<file path="src/rtl/ac3_pkg.sv">
// ac3_pkg: shared FSM state type, width helpers and saturation for the AC3 stage.
package ac3_pkg;
  typedef enum logic [1:0] {IDLE, ACCUM, SHIFT, OUT} state_t;
  function automatic int acc_width(input int m, input int pa, input int pw, input int mno);
    return $clog2(m) + pa + pw + $clog2(mno);
  endfunction
  function automatic int cnt_width(input int mno);
    return $clog2(mno) + 1;
  endfunction
  function automatic int sh_width(input int acc_w);
    return $clog2(acc_w) + 1;
  endfunction
  // Clamp v to the largest w-bit unsigned value.
  function automatic logic [63:0] sat(input logic [63:0] v, input int w);
    return ((v >> w) != 64'd0) ? ((64'd1 << w) - 64'd1) : v;
  endfunction
endpackage

</file>
<file path="src/rtl/ac3_adder.sv">
// ac3_adder: unsigned accumulation adder combining an AC2 partial sum with the running total.
module ac3_adder #(
  parameter int W = 25
) (
  input  logic [W-1:0] in_from_ac2,
  input  logic [W-1:0] in_from_reg,
  output logic [W-1:0] sum
);
  assign sum = in_from_ac2 + in_from_reg;
endmodule

</file>
<file path="src/rtl/ac3_ctrl.sv">
// ac3_ctrl: accumulates a programmed number of AC2 partial sums, then serially
// right-shifts and saturates the total to Pa bits for a valid/ready output.
module ac3_ctrl
  import ac3_pkg::*;
#(
  parameter int M = 16,
  parameter int Pa = 8,
  parameter int Pw = 4,
  parameter int MNO = 288,
  localparam int ACC_W = acc_width(M, Pa, Pw, MNO),
  localparam int CNT_W = cnt_width(MNO),
  localparam int SH_W = sh_width(ACC_W)
) (
  input  logic             clk,
  input  logic             rst_n,
  input  logic             start,
  input  logic [CNT_W-1:0] num_ops,
  input  logic [SH_W-1:0]  shift_amt,
  input  logic             in_valid,
  output logic             in_ready,
  input  logic [ACC_W-1:0] in_data,
  output logic             out_valid,
  input  logic             out_ready,
  output logic [Pa-1:0]    out_data,
  output logic             busy,
  output logic             done
);
  state_t state;
  logic [ACC_W-1:0] acc, sum;
  logic [CNT_W-1:0] cnt;
  logic [SH_W-1:0] shcnt;
  logic [Pa-1:0] sat_v;
  logic beat;
  assign beat = in_valid & in_ready;
  assign sat_v = Pa'(sat(64'(acc), Pa));
  ac3_adder #(.W(ACC_W)) u_add (
    .in_from_ac2(in_data),
    .in_from_reg(acc),
    .sum(sum)
  );
  always_ff @(posedge clk or negedge rst_n) begin
    if (!rst_n) begin
      state <= IDLE;
      acc <= '0;
      cnt <= '0;
      shcnt <= '0;
      in_ready <= 1'b0;
      out_valid <= 1'b0;
      out_data <= '0;
      busy <= 1'b0;
      done <= 1'b0;
    end else begin
      done <= 1'b0;
      case (state)
        IDLE: if (start) begin
          acc <= '0;
          cnt <= (num_ops > CNT_W'(MNO)) ? CNT_W'(MNO) : num_ops;
          shcnt <= (shift_amt > SH_W'(ACC_W)) ? SH_W'(ACC_W) : shift_amt;
          busy <= 1'b1;
          in_ready <= (num_ops != '0);
          state <= (num_ops != '0) ? ACCUM : SHIFT;
        end
        ACCUM: if (beat) begin
          acc <= sum;
          cnt <= cnt - CNT_W'(1);
          if (cnt == CNT_W'(1)) begin
            in_ready <= 1'b0;
            state <= SHIFT;
          end
        end
        SHIFT: if (shcnt == '0) begin
          out_valid <= 1'b1;
          out_data <= sat_v;
          state <= OUT;
        end else begin
          acc <= acc >> 1;
          shcnt <= shcnt - SH_W'(1);
        end
        OUT: if (out_ready) begin
          done <= 1'b1;
          out_valid <= 1'b0;
          busy <= 1'b0;
          state <= IDLE;
        end
        default: state <= IDLE;
      endcase
    end
  end
endmodule

</file>
<file path="config.mk">
export PLATFORM = asap7
export DESIGN_NAME = ac3_ctrl
export DESIGN_NICKNAME = d
export VERILOG_FILES = /design/src/rtl/ac3_pkg.sv /design/src/rtl/ac3_adder.sv /design/src/rtl/ac3_ctrl.sv
export SDC_FILE = /design/constraint.sdc
export NUM_CORES = 1
export LEC_CHECK = 0
export ABC_AREA = 1
export BUFFER_PORTS_ARGS = -buffer_cell BUFx2_ASAP7_75t_R
export CORE_MARGIN = 1.2
export CORE_UTILIZATION = 61
export CORNER = WC
export DETAILED_ROUTE_END_ITERATION = 8
export GPL_TIMING_DRIVEN = 0
export HOLD_SLACK_MARGIN = 2.0
export PLACE_DENSITY = 0.83
export SLEW_MARGIN = 15
export SYNTH_ARGS = -nofsm -noshare
export SYNTH_HDL_FRONTEND = slang
export SYNTH_HIERARCHICAL = 1
export SYNTH_MINIMUM_KEEP_SIZE = 0
export SYNTH_SLANG_ARGS = --single-unit
export TNS_END_PERCENT = 30
</file>
<file path="constraint.sdc">
# times in ps, capacitances in fF
create_clock -name clk -period 560 [get_ports clk]
set_input_delay 140 -clock clk [delete_from_list [all_inputs] [get_ports clk]]
set_output_delay 140 -clock clk [all_outputs]
set_load 2 [all_outputs]
</file>
==> qor.csv, run 1 <==
stage,metric,value,unit
critical_path,max_stage_delay,107,ps
synthesis,yosys.cell_types.count,34,
critical_path,r2r-start,acc[0],
clock_tree,cts_sinks,55,
global_routing,overflow,0,
drt,post-route-drc-count,0,
finish,diodes,0,
critical_path,path_max_fanout,4,
drt,drtIter0Drc,63,
global_routing,grt_usage,0.105,
drt,vias,6001,
critical_path,rr_worst_depth,13,
critical_path,path_cells,INVx2 -> AND2x2 -> FAx1 -> INVx1 -> NAND2x1 -> AOI21x1 -> NAND2x1 -> AOI21x1 -> INVx2 -> NAND2x1 -> XOR2x1 -> AOI22x1 -> OAI21x1,
die,io_pins,58,
timing,period_share,0.942,
timing,setup_slack,32.5,ps
die,start_util,0.634,
timing,max_slew.worst_pin.slew,134,ps
drt,ant_nets,0,
drt,wl_per_cell,1.83,µm
die,dieArea,199,µm²
placement,dpl.hpwl,1380,µm
timing,fmax,1900,MHz
hold_path,worstHoldPathType,in -> async,
critical_path,ff2ff_setup_slack,33,ps
critical_path,crit_type,reg -> reg,
drt,via_per_inst,6.72,
drt,drt-total-wl,1630,µm
timing,holdWs,44.3,ps
synthesis,synth_area_per_cell,0.122,µm²
placement,dp.cells,883,
clock_tree,cts_buffers,5,
clock_tree,root_buffer,BUFx4,
global_routing,grt_max_degree,22,
global_routing,first_global_vias,5995,
job,cap_violations,0,
timing,setup_viol,0,
finish,fill_cells,732,
clock_tree,path_clk_slew,51,ps
critical_path,crit_slowest_cell,DFFASRHQNx1,
synthesis,synth_cells,686,
finish,final_cell_count_no_fill,893,
timing,max_slew_margin,0.583,
die,dieWidth,14.1,µm
synthesis,yosys_warnings,33,
clock_tree,cts_buffer_depth,2,
critical_path,cp-start-kind,flip-flop,
clock_tree,insertion_delay,92,ps
critical_path,critPathMostFrequentCell,NAND2x1,
critical_path,critPathCaptureType,flip-flop,
critical_path,critical_path_required,622,ps
timing,hold_viol_final,0,
pwr,powerDensity,7840,nW/µm²
die,core,132,µm²
run_status,run_status,completed,
synthesis,netlist_area,83.5,µm²
clock_tree,tritoncts,done,
drt,first_pass_iters,3,
placement,place_ws,-14.0,ps
placement,gp_congestion,0.581,
timing,finalWorstPathRequiredPeriod,527,ps
placement,numPortBuffers,57,
finish,nNetsFinal,855,
timing,rsz0062_at_grt,false,
finish,multiInputGateArea,56.6,µm²
finish,drive_above_1_share,0.265,
pwr,vdd_drop_max,2920,µV
critical_path,critical_path_arrival,589,ps
synthesis,ys_seq_area_frac,0.250,
clock_tree,h-tree-depth,2,
die,rows,42,
finish,register_area,20.8,µm²
synthesis,ys_ff_latch,55,
pwr,leakagePower,915,nW
clock_tree,ctsHoldBuffers,0,
critical_path,r2r_end,acc[16],
timing,clock_skew,7.06,ps
finish,syn2layout_area_growth,12.5,%
global_routing,grt_pass1_wl,2710,µm
timing,maxSlewViolCount,0,
die,die_h,14.1,µm
finish,utilization,0.714,
-- power by group --
group          internal [mW]  switching [mW]  total [mW]  leakage [nW]
Combinational          0.206           0.326       0.533           784
Sequential             0.128          0.0264       0.155           118
Clock                 0.0155          0.0334      0.0490          13.2
Total                  0.350           0.386       0.737           915
-- cell usage after synthesis --
library cell    n  area share
OR4x1           1      0.0012
AO21x1         22       0.023
OR2x2           2      0.0021
NOR2x1         70       0.073
XOR2x1          4      0.0084
OR3x1           5      0.0052
XOR2x2         34       0.065
XNOR2x1         4      0.0084
DFFASRHQNx1    55        0.25
INVx2           5      0.0035
XNOR2x2         9       0.017
BUFx2           9      0.0079
AND3x1          7      0.0073
BUFx3           7      0.0073
MAJx2           2      0.0031
INVx3           1     0.00087
OR2x4           1      0.0014
FAx1            1      0.0024
NAND3x1        12       0.023
AND4x1          3      0.0037
INVx1         100       0.052
AOI22x1        25       0.044
NOR3x1          3      0.0058
OAI22x1         1      0.0017
TIEHIx1         1     0.00052
NAND2x2        14       0.024
OA22x2          2      0.0035
AOI21x1        64       0.089
NAND2x1        94       0.098
AND2x2         41       0.043
OAI21x1        71       0.099
OA21x2          8      0.0098
AND2x4          2      0.0035
NOR2x2          6       0.010
-- area by class of cell --
cell class	count	area share
Clock buffer	5	0.00543
Timing Repair Buffer	61	0.0512
Multi-Input combinational cell	508	0.603
Inverter	106	0.0507
Tap cell	84	0.0261
Clock inverter	3	0.00310
Sequential cell	55	0.222
Buffer	16	0.0135
Tie cell	55	0.0256
-- layout by cell type (no fill, tap or decap), types with 2 or more instances in the layout --
master / netlist / routed
AND2x4: 2 / 2
NOR2x2: 6 / 6
AO21x1: 22 / 22
DFFASRHQNx1: 55 / 55
OA21x2: 8 / 8
INVx1: 100 / 98
TIEHIx1: 1 / 55
OR3x1: 5 / 5
NAND2x2: 14 / 14
AOI22x1: 25 / 25
NAND2x1: 94 / 94
OA22x2: 2 / 2
XNOR2x2: 9 / 9
BUFx2: 9 / 67
BUFx3: 7 / 8
XOR2x1: 4 / 4
NOR2x1: 70 / 70
NOR3x1: 3 / 3
INVx2: 5 / 7
AND4x1: 3 / 3
BUFx4: 0 / 5
MAJx2: 2 / 2
OR2x2: 2 / 2
AOI21x1: 64 / 64
AND2x2: 41 / 41
AND3x1: 7 / 7
NAND3x1: 12 / 12
XOR2x2: 34 / 34
INVx3: 1 / 2
OAI21x1: 71 / 71
XNOR2x1: 4 / 4
-- repair_timing --
| item | in CTS | in global routing |
|---|---|---|
| setup buffers | 0 | 2 |
| hold endpoints to repair | 0 | 0 |
| endpoints found under the setup margin | 0 | 1 |
| resized for setup | 0 | 2 |
-- registers in the layout (all words and copies together), names as in the netlist --
register and flops:
in_ready 1, acc 25, shcnt 6, out_valid 1, out_data 8, state 2
done 1, busy 1, cnt 10
-- how the worst max path moves through the flow --
| stage | end | slack (ps) | from |
|---|---|---|---|
| floorplan | acc[16] | 53 | in_data[0] |
| global placement | acc[16] | -10 | in_data[0] |
| detailed placement | acc[16] | -14 | in_data[0] |
| CTS | acc[16] | 12 | acc[0] |
| global route | acc[16] | 7 | acc[0] |
| finish | acc[16] | 33 | acc[0] |
-- metrics by stage --
step | setup TNS [ps] | area, µm² | total power, mW
2_1_floorplan | 0 | 85.9 | 0.615
6_report | 0 | 94.0 | 0.737
4_1_cts | 0 | 93.8 | 0.736
5_1_grt | 0 | 94.0 | 0.768
3_5_place_dp | -46.2 | 93.0 | 0.688
3_3_place_gp | -15.5 | 92.5 | 0.677
-- metal layers --
| metal | vias to the layer above | wire (µm) | GRT usage |
|---|---|---|---|
| M1 | 2365 | - | - |
| M2 | 3301 | 552 | 0.212 |
| M3 | 282 | 898 | 0.240 |
| M4 | 53 | 107 | 0.0173 |
| M5 | 0 | 72 | 0.0366 |
| M6 | 0 | 0 | 0 |
| M7 | - | 0 | 0 |
-- worst max-delay path: cells and delay by family, from the launching register on --
kind | cells | cell delay (ps)
flops | 1 | 107
fa+ha+maj | 1 | 27
buf+inv | 3 | 79
compound gates | 4 | 126
xor+xnor | 1 | 39
simple gates | 4 | 118
-- logic make-up after synthesis --
logic type      synth area share
simple gates               0.303
flops                      0.250
buf+inv                   0.0719
compound gates             0.270
other cells             0.000524
xor+xnor                  0.0993
fa+ha+maj                0.00559
No activity file was read; power rests on OpenSTA's default activity.
==> inputs of run 2 (changes only) <==
- ABC_AREA: 1 -> default
==> run 2 against run 1 <==
The run now ends with setup timing unresolved; synthesized cell count down 18%; sequential share of layout area up 1.7 points; combinational power down 14%; critical path type unchanged; largest power group unchanged.
==> qor.csv, run 2 <==
stage,metric,value,unit,change
run_status,run_status,"finished, violations left",,
run_status,violations,setup timing,,
drt,first_pass_iters,4,,+1
critical_path,critical_path_arrival,648,ps,+59 ps
synthesis,async_reset_ff_frac,1.00,,unchanged
pwr,p_clk_frac,0.069,,+0.003
synthesis,ys_seq_area_frac,0.274,,+0.0241
timing,rsz0062_at_grt,true,,
finish,nNetsFinal,738,,-14%
placement,dpl.hpwl,1280,µm,-7.7%
finish,drive_above_1_share,0.465,,+0.201
placement,gp_congestion,0.590,,+1.5%
clock_tree,cts_sinks,55,,unchanged
clock_tree,cts_buffer_depth,2,,unchanged
clock_tree,insertion_delay,89,ps,-2 ps
timing,finalWorstPathRequiredPeriod,564,ps,+36.3 ps
die,die_h,13.6,µm,-3.7%
global_routing,grt_usage,0.106,,+0.00124
finish,syn2layout_area_growth,14.5,%,
die,start_util,0.634,,about the same
finish,reg.largest.list,"acc: 25 flops, cnt: 10 flops, out_data: 8 flops",,
synthesis,yosys_warnings,33,,unchanged
drt,route.top_layer_used,M5,,
pwr,p_switching,0.285,mW,-26%
finish,fill_cells,620,,-15%
drt,wl_m3,835,µm,-7.0%
critical_path,worst-path-buf-inv,3,,unchanged
critical_path,critical_path_required,645,ps,+23 ps
drt,drtIter0Drc,140,,+120%
finish,diodes,0,,unchanged
drt,wl_per_cell,2.08,µm,+14%
finish,multiInputGateArea,50.3,µm²,-11%
timing,max_slew_margin,0.530,,-0.0531
critical_path,path_max_fanout,4,,unchanged
timing,period_share,1.01,,+0.0648
pwr,power_frac_comb,0.692,,-0.031
synthesis,ys.flop_type,DFFASRHQNx1,,
placement,numPortBuffers,56,,-1.8%
die,dieWidth,13.6,µm,-3.7%
global_routing,overflow,0,,unchanged
finish,largest_register_ffs,25,,unchanged
timing,setup_slack,-3.77,ps,-36.3 ps
critical_path,path_cells,INVx2 -> AND2x4 -> FAx1 -> INVx1 -> AO221x1 -> AO32x1 -> OA211x2 -> BUFx3 -> NOR2x1 -> XNOR2x2 -> AO22x1 -> AO21x1,,
hold_path,worstHoldPathType,in -> async,,
synthesis,yosys.area.top_type,DFFASRHQNx1,,
critical_path,max_stage_delay,103,ps,-4 ps
synthesis,synth_cells,562,,-18%
timing,hold_viol_final,0,,unchanged
pwr,leakagePower,912,nW,-0.42%
drt,wl_m2,565,µm,+2.4%
timing,clock_skew,7.96,ps,+0.898 ps
pwr,p_int,0.377,mW,+7.8%
die,rows,40,,-4.8%
placement,dp.cells,754,,-15%
pwr,vdd_drop_max,4670,µV,+60%
critical_path,r2r_end,acc[16],,
timing,setup_viol,3,,+3
finish,most-common-layout-cells,"81 x BUFx2, 55 x AO21x1, 55 x DFFASRHQNx1, 55 x TIEHIx1, 47 x INVx1",,
clock_tree,path_clk_slew,48,ps,-3 ps
critical_path,crit_slowest_cell,DFFASRHQNx1,,
synthesis,synth_area_leaders,"DFFASRHQNx1 27%, XOR2x2 7.6%, AO21x1 6.3%",,
timing,tns,-5.81,ps,-5.81 ps
global_routing,grt_pass1_wl,2580,µm,-4.8%
critical_path,critPathCaptureType,flip-flop,,
clock_tree,root_buffer,BUFx4,,
critical_path,rr_worst_depth,12,,-1
job,cap_violations,0,,unchanged
finish,largest_register,acc,,
critical_path,cpLargestDelayFamily,compound AO/OA/AOI/OAI gates,,
drt,drt-total-wl,1610,µm,-1.5%
synthesis,synth_area_per_cell,0.136,µm²,+11%
finish,final_cell_count_no_fill,772,,-14%
synthesis,synth_commonest_cells,"55 x AO21x1, 55 x DFFASRHQNx1, 54 x INVx1, 40 x OA211x2, 37 x AND2x2",,
synthesis,ys_ff_latch,55,,unchanged
finish,register_area,20.8,µm²,unchanged
critical_path,crit_type,reg -> reg,,
global_routing,grt_max_degree,21,,-4.5%
synthesis,netlist_area,76.2,µm²,-8.8%
clock_tree,cts_buffers,5,,unchanged
pwr,powerDensity,7590,nW/µm²,-3.1%
timing,fmax,1770,MHz,-6.4%
die,core,120,µm²,-8.7%
clock_tree,tritoncts,done,,
pwr,p_seq_frac,0.239,,+0.029
pwr,swShare,0.430,,-0.0944
drt,routed-wl-m4,157,µm,+47%
critical_path,r2r-start,acc[0],,
critical_path,ff2ff_setup_slack,-4,ps,-36 ps
timing,holdWs,50.3,ps,+6.00 ps
drt,post-route-drc-count,0,,unchanged
drt,vias,6125,,+2.1%
synthesis,yosys.cell_types.count,48,,+41%
clock_tree,h-tree-depth,2,,unchanged
global_routing,first_global_vias,5586,,-6.8%
die,io_pins,58,,unchanged
timing,max_slew.worst_pin.slew,150,ps,+17.0 ps
drt,ant_nets,0,,unchanged
clock_tree,ctsHoldBuffers,0,,unchanged
finish,final_common_cell,BUFx2,,
critical_path,cp-start-kind,flip-flop,,
timing,maxSlewViolCount,0,,unchanged
synthesis,netlist.area_leader.share,0.274,,+0.0241
die,dieArea,184,µm²,-7.3%
drt,via_per_inst,7.93,,+18%
run 2: worst register-to-register path, delay by kind of cell (launching register included):
kind	cells	stage delay, ps
xor gates and xnor gates	1	54
buffers and inverters	3	78
and+or+nand+nor	2	48
DFF	1	103
AOI/OAI and AO/OA	5	250
adders and majority gates	1	29
run 2: how the worst max path moves through the flow:
stage,start,to,slack [ps],depth (start not counted)
floorplan,in_data[0],acc[18],-18,10
global placement,in_data[0],acc[24],-81,11
detailed placement,in_data[0],acc[18],-85,11
CTS,acc[0],acc[24],0.2,11
global route,acc[0],acc[16],-12,12
finish,acc[0],acc[16],-4,12
run 2: logic make-up after synthesis:
family                     count (synthesis)  synth area share
DFF                                       55             0.274
adders and majority gates                 18            0.0320
other                                      1          0.000574
xor gates and xnor gates                  48             0.101
buffers and inverters                     87            0.0664
AOI/OAI and AO/OA                        219             0.354
and+or+nand+nor                          134             0.172
run 2: layout make-up:
cell class                 count  share of cell area
inverter                      56              0.0296
buffer                        31              0.0304
clock buffer                   6             0.00668
tap                           80              0.0267
sequential                    55               0.239
multi-input combinational    419               0.577
timing repair buffer          68              0.0612
clock inverter                 2             0.00234
tie                           55              0.0276
run 2: timing repair:
item	CTS	global route
endpoints found under the setup margin	8	6
resized for setup	6	5
setup buffers	7	3
pin swaps	4	8
run 2: power groups by stage:
stage	clock network [mW]	registers, mW	logic (mW)
2_1_floorplan	0	0.155	0.385
3_3_place_gp	0	0.159	0.441
3_5_place_dp	0	0.160	0.447
4_1_cts	0.0459	0.158	0.453
5_1_grt	0.0485	0.161	0.478
6_report	0.0459	0.158	0.458
run 2: layer usage:
metal,GRT usage,vias up
M1,-,2300
M3,0.230,408
M6,0,0
M2,0.240,3372
M4,0.0168,45
M7,0,-
M5,0.0278,0
run 2: through the flow:
| stage | total power [mW] | instance area (µm²) | worst slack, ps | util |
|---|---|---|---|---|
| after CTS | 0.657 | 86.9 | 0.160 | 0.723 |
| after floorplan | 0.540 | 78.6 | -18.0 | - |
| after global routing | 0.687 | 87.2 | -12.3 | 0.726 |
| after global placement | 0.600 | 85.0 | -80.7 | 0.708 |
| final | 0.662 | 87.2 | -3.77 | 0.726 |
| after detailed placement | 0.608 | 85.5 | -84.5 | 0.712 |
==> inputs of run 3 (changes only) <==
- CORE_UTILIZATION: 61 -> 35
- PLACE_DENSITY: 0.83 -> default
==> run 3 against run 2 <==
The run still ends with setup timing unresolved; total power rose by 0.95%; combinational power barely moved; worst setup slack improved by 3.2 ps; clock skew rose by 0.76 ps; routed wire length rose by 8.7%.
==> qor.csv, run 3 (same netlist as run 2, synthesis figures left out) <==
stage,metric,value,unit,change
drt,post-route-drc-count,0,,unchanged
critical_path,r2r_end,acc[24],,
critical_path,cp-start-kind,flip-flop,,
global_routing,grt_usage,0.0698,,-0.0363
die,rows,54,,+35%
clock_tree,cts_buffer_depth,2,,unchanged
critical_path,crit_slowest_cell,DFFASRHQNx1,,
timing,max_slew_margin,0.515,,-0.0148
die,io_pins,58,,unchanged
pwr,p_int,0.381,mW,+1.0%
drt,wl_m3,886,µm,+6.1%
job,cap_violations,0,,unchanged
timing,hold_viol_final,0,,unchanged
pwr,powerDensity,7580,nW/µm²,-0.11%
finish,final_common_cell,BUFx2,,
critical_path,critPathCaptureType,flip-flop,,
critical_path,max_stage_delay,110,ps,+7 ps
timing,clock_skew,8.71,ps,+0.758 ps
finish,register_area,20.8,µm²,unchanged
pwr,p_clk_frac,0.075,,+0.006
drt,drt-total-wl,1750,µm,+8.7%
drt,vias,6036,,-1.5%
clock_tree,insertion_delay,89,ps,about the same
critical_path,crit_type,reg -> reg,,
critical_path,worst-path-buf-inv,1,,-2
critical_path,cpLargestDelayFamily,compound AO/OA/AOI/OAI gates,,
placement,dpl.hpwl,1380,µm,+8.1%
die,start_util,0.356,,-0.278
clock_tree,h-tree-depth,2,,unchanged
finish,reg.largest.list,"acc: 25 flops, cnt: 10 flops, out_data: 8 flops",,
drt,via_per_inst,7.55,,-4.8%
die,dieWidth,17.2,µm,+26%
pwr,swShare,0.429,,about the same
run_status,run_status,"finished, violations left",,
timing,rsz0062_at_grt,true,,
drt,routed-wl-m4,136,µm,-13%
clock_tree,cts_buffers,5,,unchanged
placement,gp_congestion,0.564,,-4.4%
critical_path,r2r-start,acc[4],,
timing,period_share,1.00,,-0.00572
timing,setup_slack,-0.567,ps,+3.20 ps
finish,drive_above_1_share,0.466,,+0.000673
pwr,leakagePower,915,nW,+0.32%
drt,first_pass_iters,4,,unchanged
finish,syn2layout_area_growth,15.8,%,
critical_path,critical_path_required,621,ps,-24 ps
global_routing,grt_pass1_wl,2760,µm,+6.8%
drt,wl_m2,689,µm,+22%
global_routing,overflow,0,,unchanged
placement,place_ws,-89.7,ps,-5.14 ps
critical_path,ff2ff_setup_slack,-0.6,ps,+3 ps
drt,wl_per_cell,2.19,µm,+5.0%
pwr,power_frac_comb,0.688,,-0.004
die,core,214,µm²,+78%
finish,fill_cells,1121,,+81%
finish,nNetsFinal,737,,-0.14%
global_routing,grt_max_degree,26,,+24%
die,dieArea,294,µm²,+60%
timing,holdWs,44.3,ps,-6.03 ps
drt,drtIter0Drc,197,,+41%
drt,ant_nets,0,,unchanged
run_status,violations,setup timing,,
pwr,p_seq_frac,0.237,,-0.002
critical_path,rr_worst_depth,9,,-3
clock_tree,path_clk_slew,51,ps,+3 ps
finish,utilization,0.412,,-0.314
critical_path,path_max_fanout,6,,+2
placement,numPortBuffers,56,,unchanged
finish,multiInputGateArea,50.3,µm²,unchanged
timing,setup_viol,1,,-2
finish,largest_register,acc,,
timing,max_slew.worst_pin.slew,155,ps,+4.74 ps
global_routing,first_global_vias,5471,,-2.1%
hold_path,worstHoldPathType,in -> async,,
finish,diodes,0,,unchanged
timing,finalWorstPathRequiredPeriod,561,ps,-3.20 ps
clock_tree,root_buffer,BUFx4,,
die,die_h,17.2,µm,+26%
pwr,p_switching,0.287,mW,+0.86%
clock_tree,tritoncts,done,,
critical_path,path_cells,INVx1 -> XOR2x2 -> AND4x1 -> AO32x1 -> OA211x2 -> OA211x2 -> XNOR2x1 -> AND4x1 -> AO21x1,,
finish,largest_register_ffs,25,,unchanged
finish,most-common-layout-cells,"80 x BUFx2, 55 x AO21x1, 55 x DFFASRHQNx1, 55 x TIEHIx1, 46 x INVx1",,
clock_tree,cts_sinks,55,,unchanged
timing,maxSlewViolCount,0,,unchanged
timing,fmax,1780,MHz,+0.57%
critical_path,critical_path_arrival,621,ps,-27 ps
pwr,vdd_drop_max,2870,µV,-39%
[run 3: per-stage QoR]
step                      std cells  instance area (µm²)  TNS (ps)  power (mW)
after floorplan                 616                 78.6     -47.4       0.540
after global placement          780                 85.8      -536       0.607
after detailed placement        782                 86.4      -558       0.612
after CTS                       797                 87.9     -2.24       0.666
after global routing            799                 88.2     -75.7       0.695
final                           799                 88.2    -0.567       0.669
[run 3: cell type report]
class / instances / share of cell area
multi-input cells: 419 / 0.570
flip-flops and latches: 55 / 0.236
repair buffers: 67 / 0.0605
well taps: 108 / 0.0357
plain buffers: 31 / 0.0301
inverters: 56 / 0.0294
tie cells: 55 / 0.0273
clock buffers: 6 / 0.00810
clock inverters: 2 / 0.00198
[run 3: per-layer routing]
metal	vias to the layer above	global-route usage
M7	-	0
M6	0	0
M5	2	0.0138
M4	31	0.0127
M3	342	0.148
M2	3363	0.162
M1	2298	-
[run 3: power groups by stage]
stage	registers (mW)	logic, mW	clock network (mW)
2_1_floorplan	0.155	0.385	0
3_3_place_gp	0.160	0.448	0
3_5_place_dp	0.160	0.451	0
4_1_cts	0.158	0.457	0.0509
5_1_grt	0.161	0.481	0.0537
6_report	0.158	0.460	0.0504
[run 3: how the worst max path moves through the flow]
stage          startpoint       to  cells after the start
6_report           acc[4]  acc[24]                      9
5_1_grt            acc[0]  acc[24]                     11
4_1_cts            acc[0]  acc[24]                     11
3_5_place_dp   in_data[0]  acc[24]                     11
3_3_place_gp   in_data[0]  acc[24]                     11
2_1_floorplan  in_data[0]  acc[18]                     10
[run 3: worst reg2reg max path: cells and delay by family, from the launching register on]
| kind | cells | stage delay, ps |
|---|---|---|
| AO/OA/AOI/OAI | 4 | 181 |
| flip-flops | 1 | 110 |
| AND/OR/NAND/NOR | 2 | 94 |
| XOR/XNOR | 2 | 93 |
| buffers and inverters | 1 | 55 |
[run 3: timing repair]
item | 4_1_cts | 5_1_grt
pin swaps | 3 | 7
hold buffers | 0 | 0
setup endpoints to repair | 9 | 7
setup buffers | 7 | 2
gates resized for setup | 5 | 7
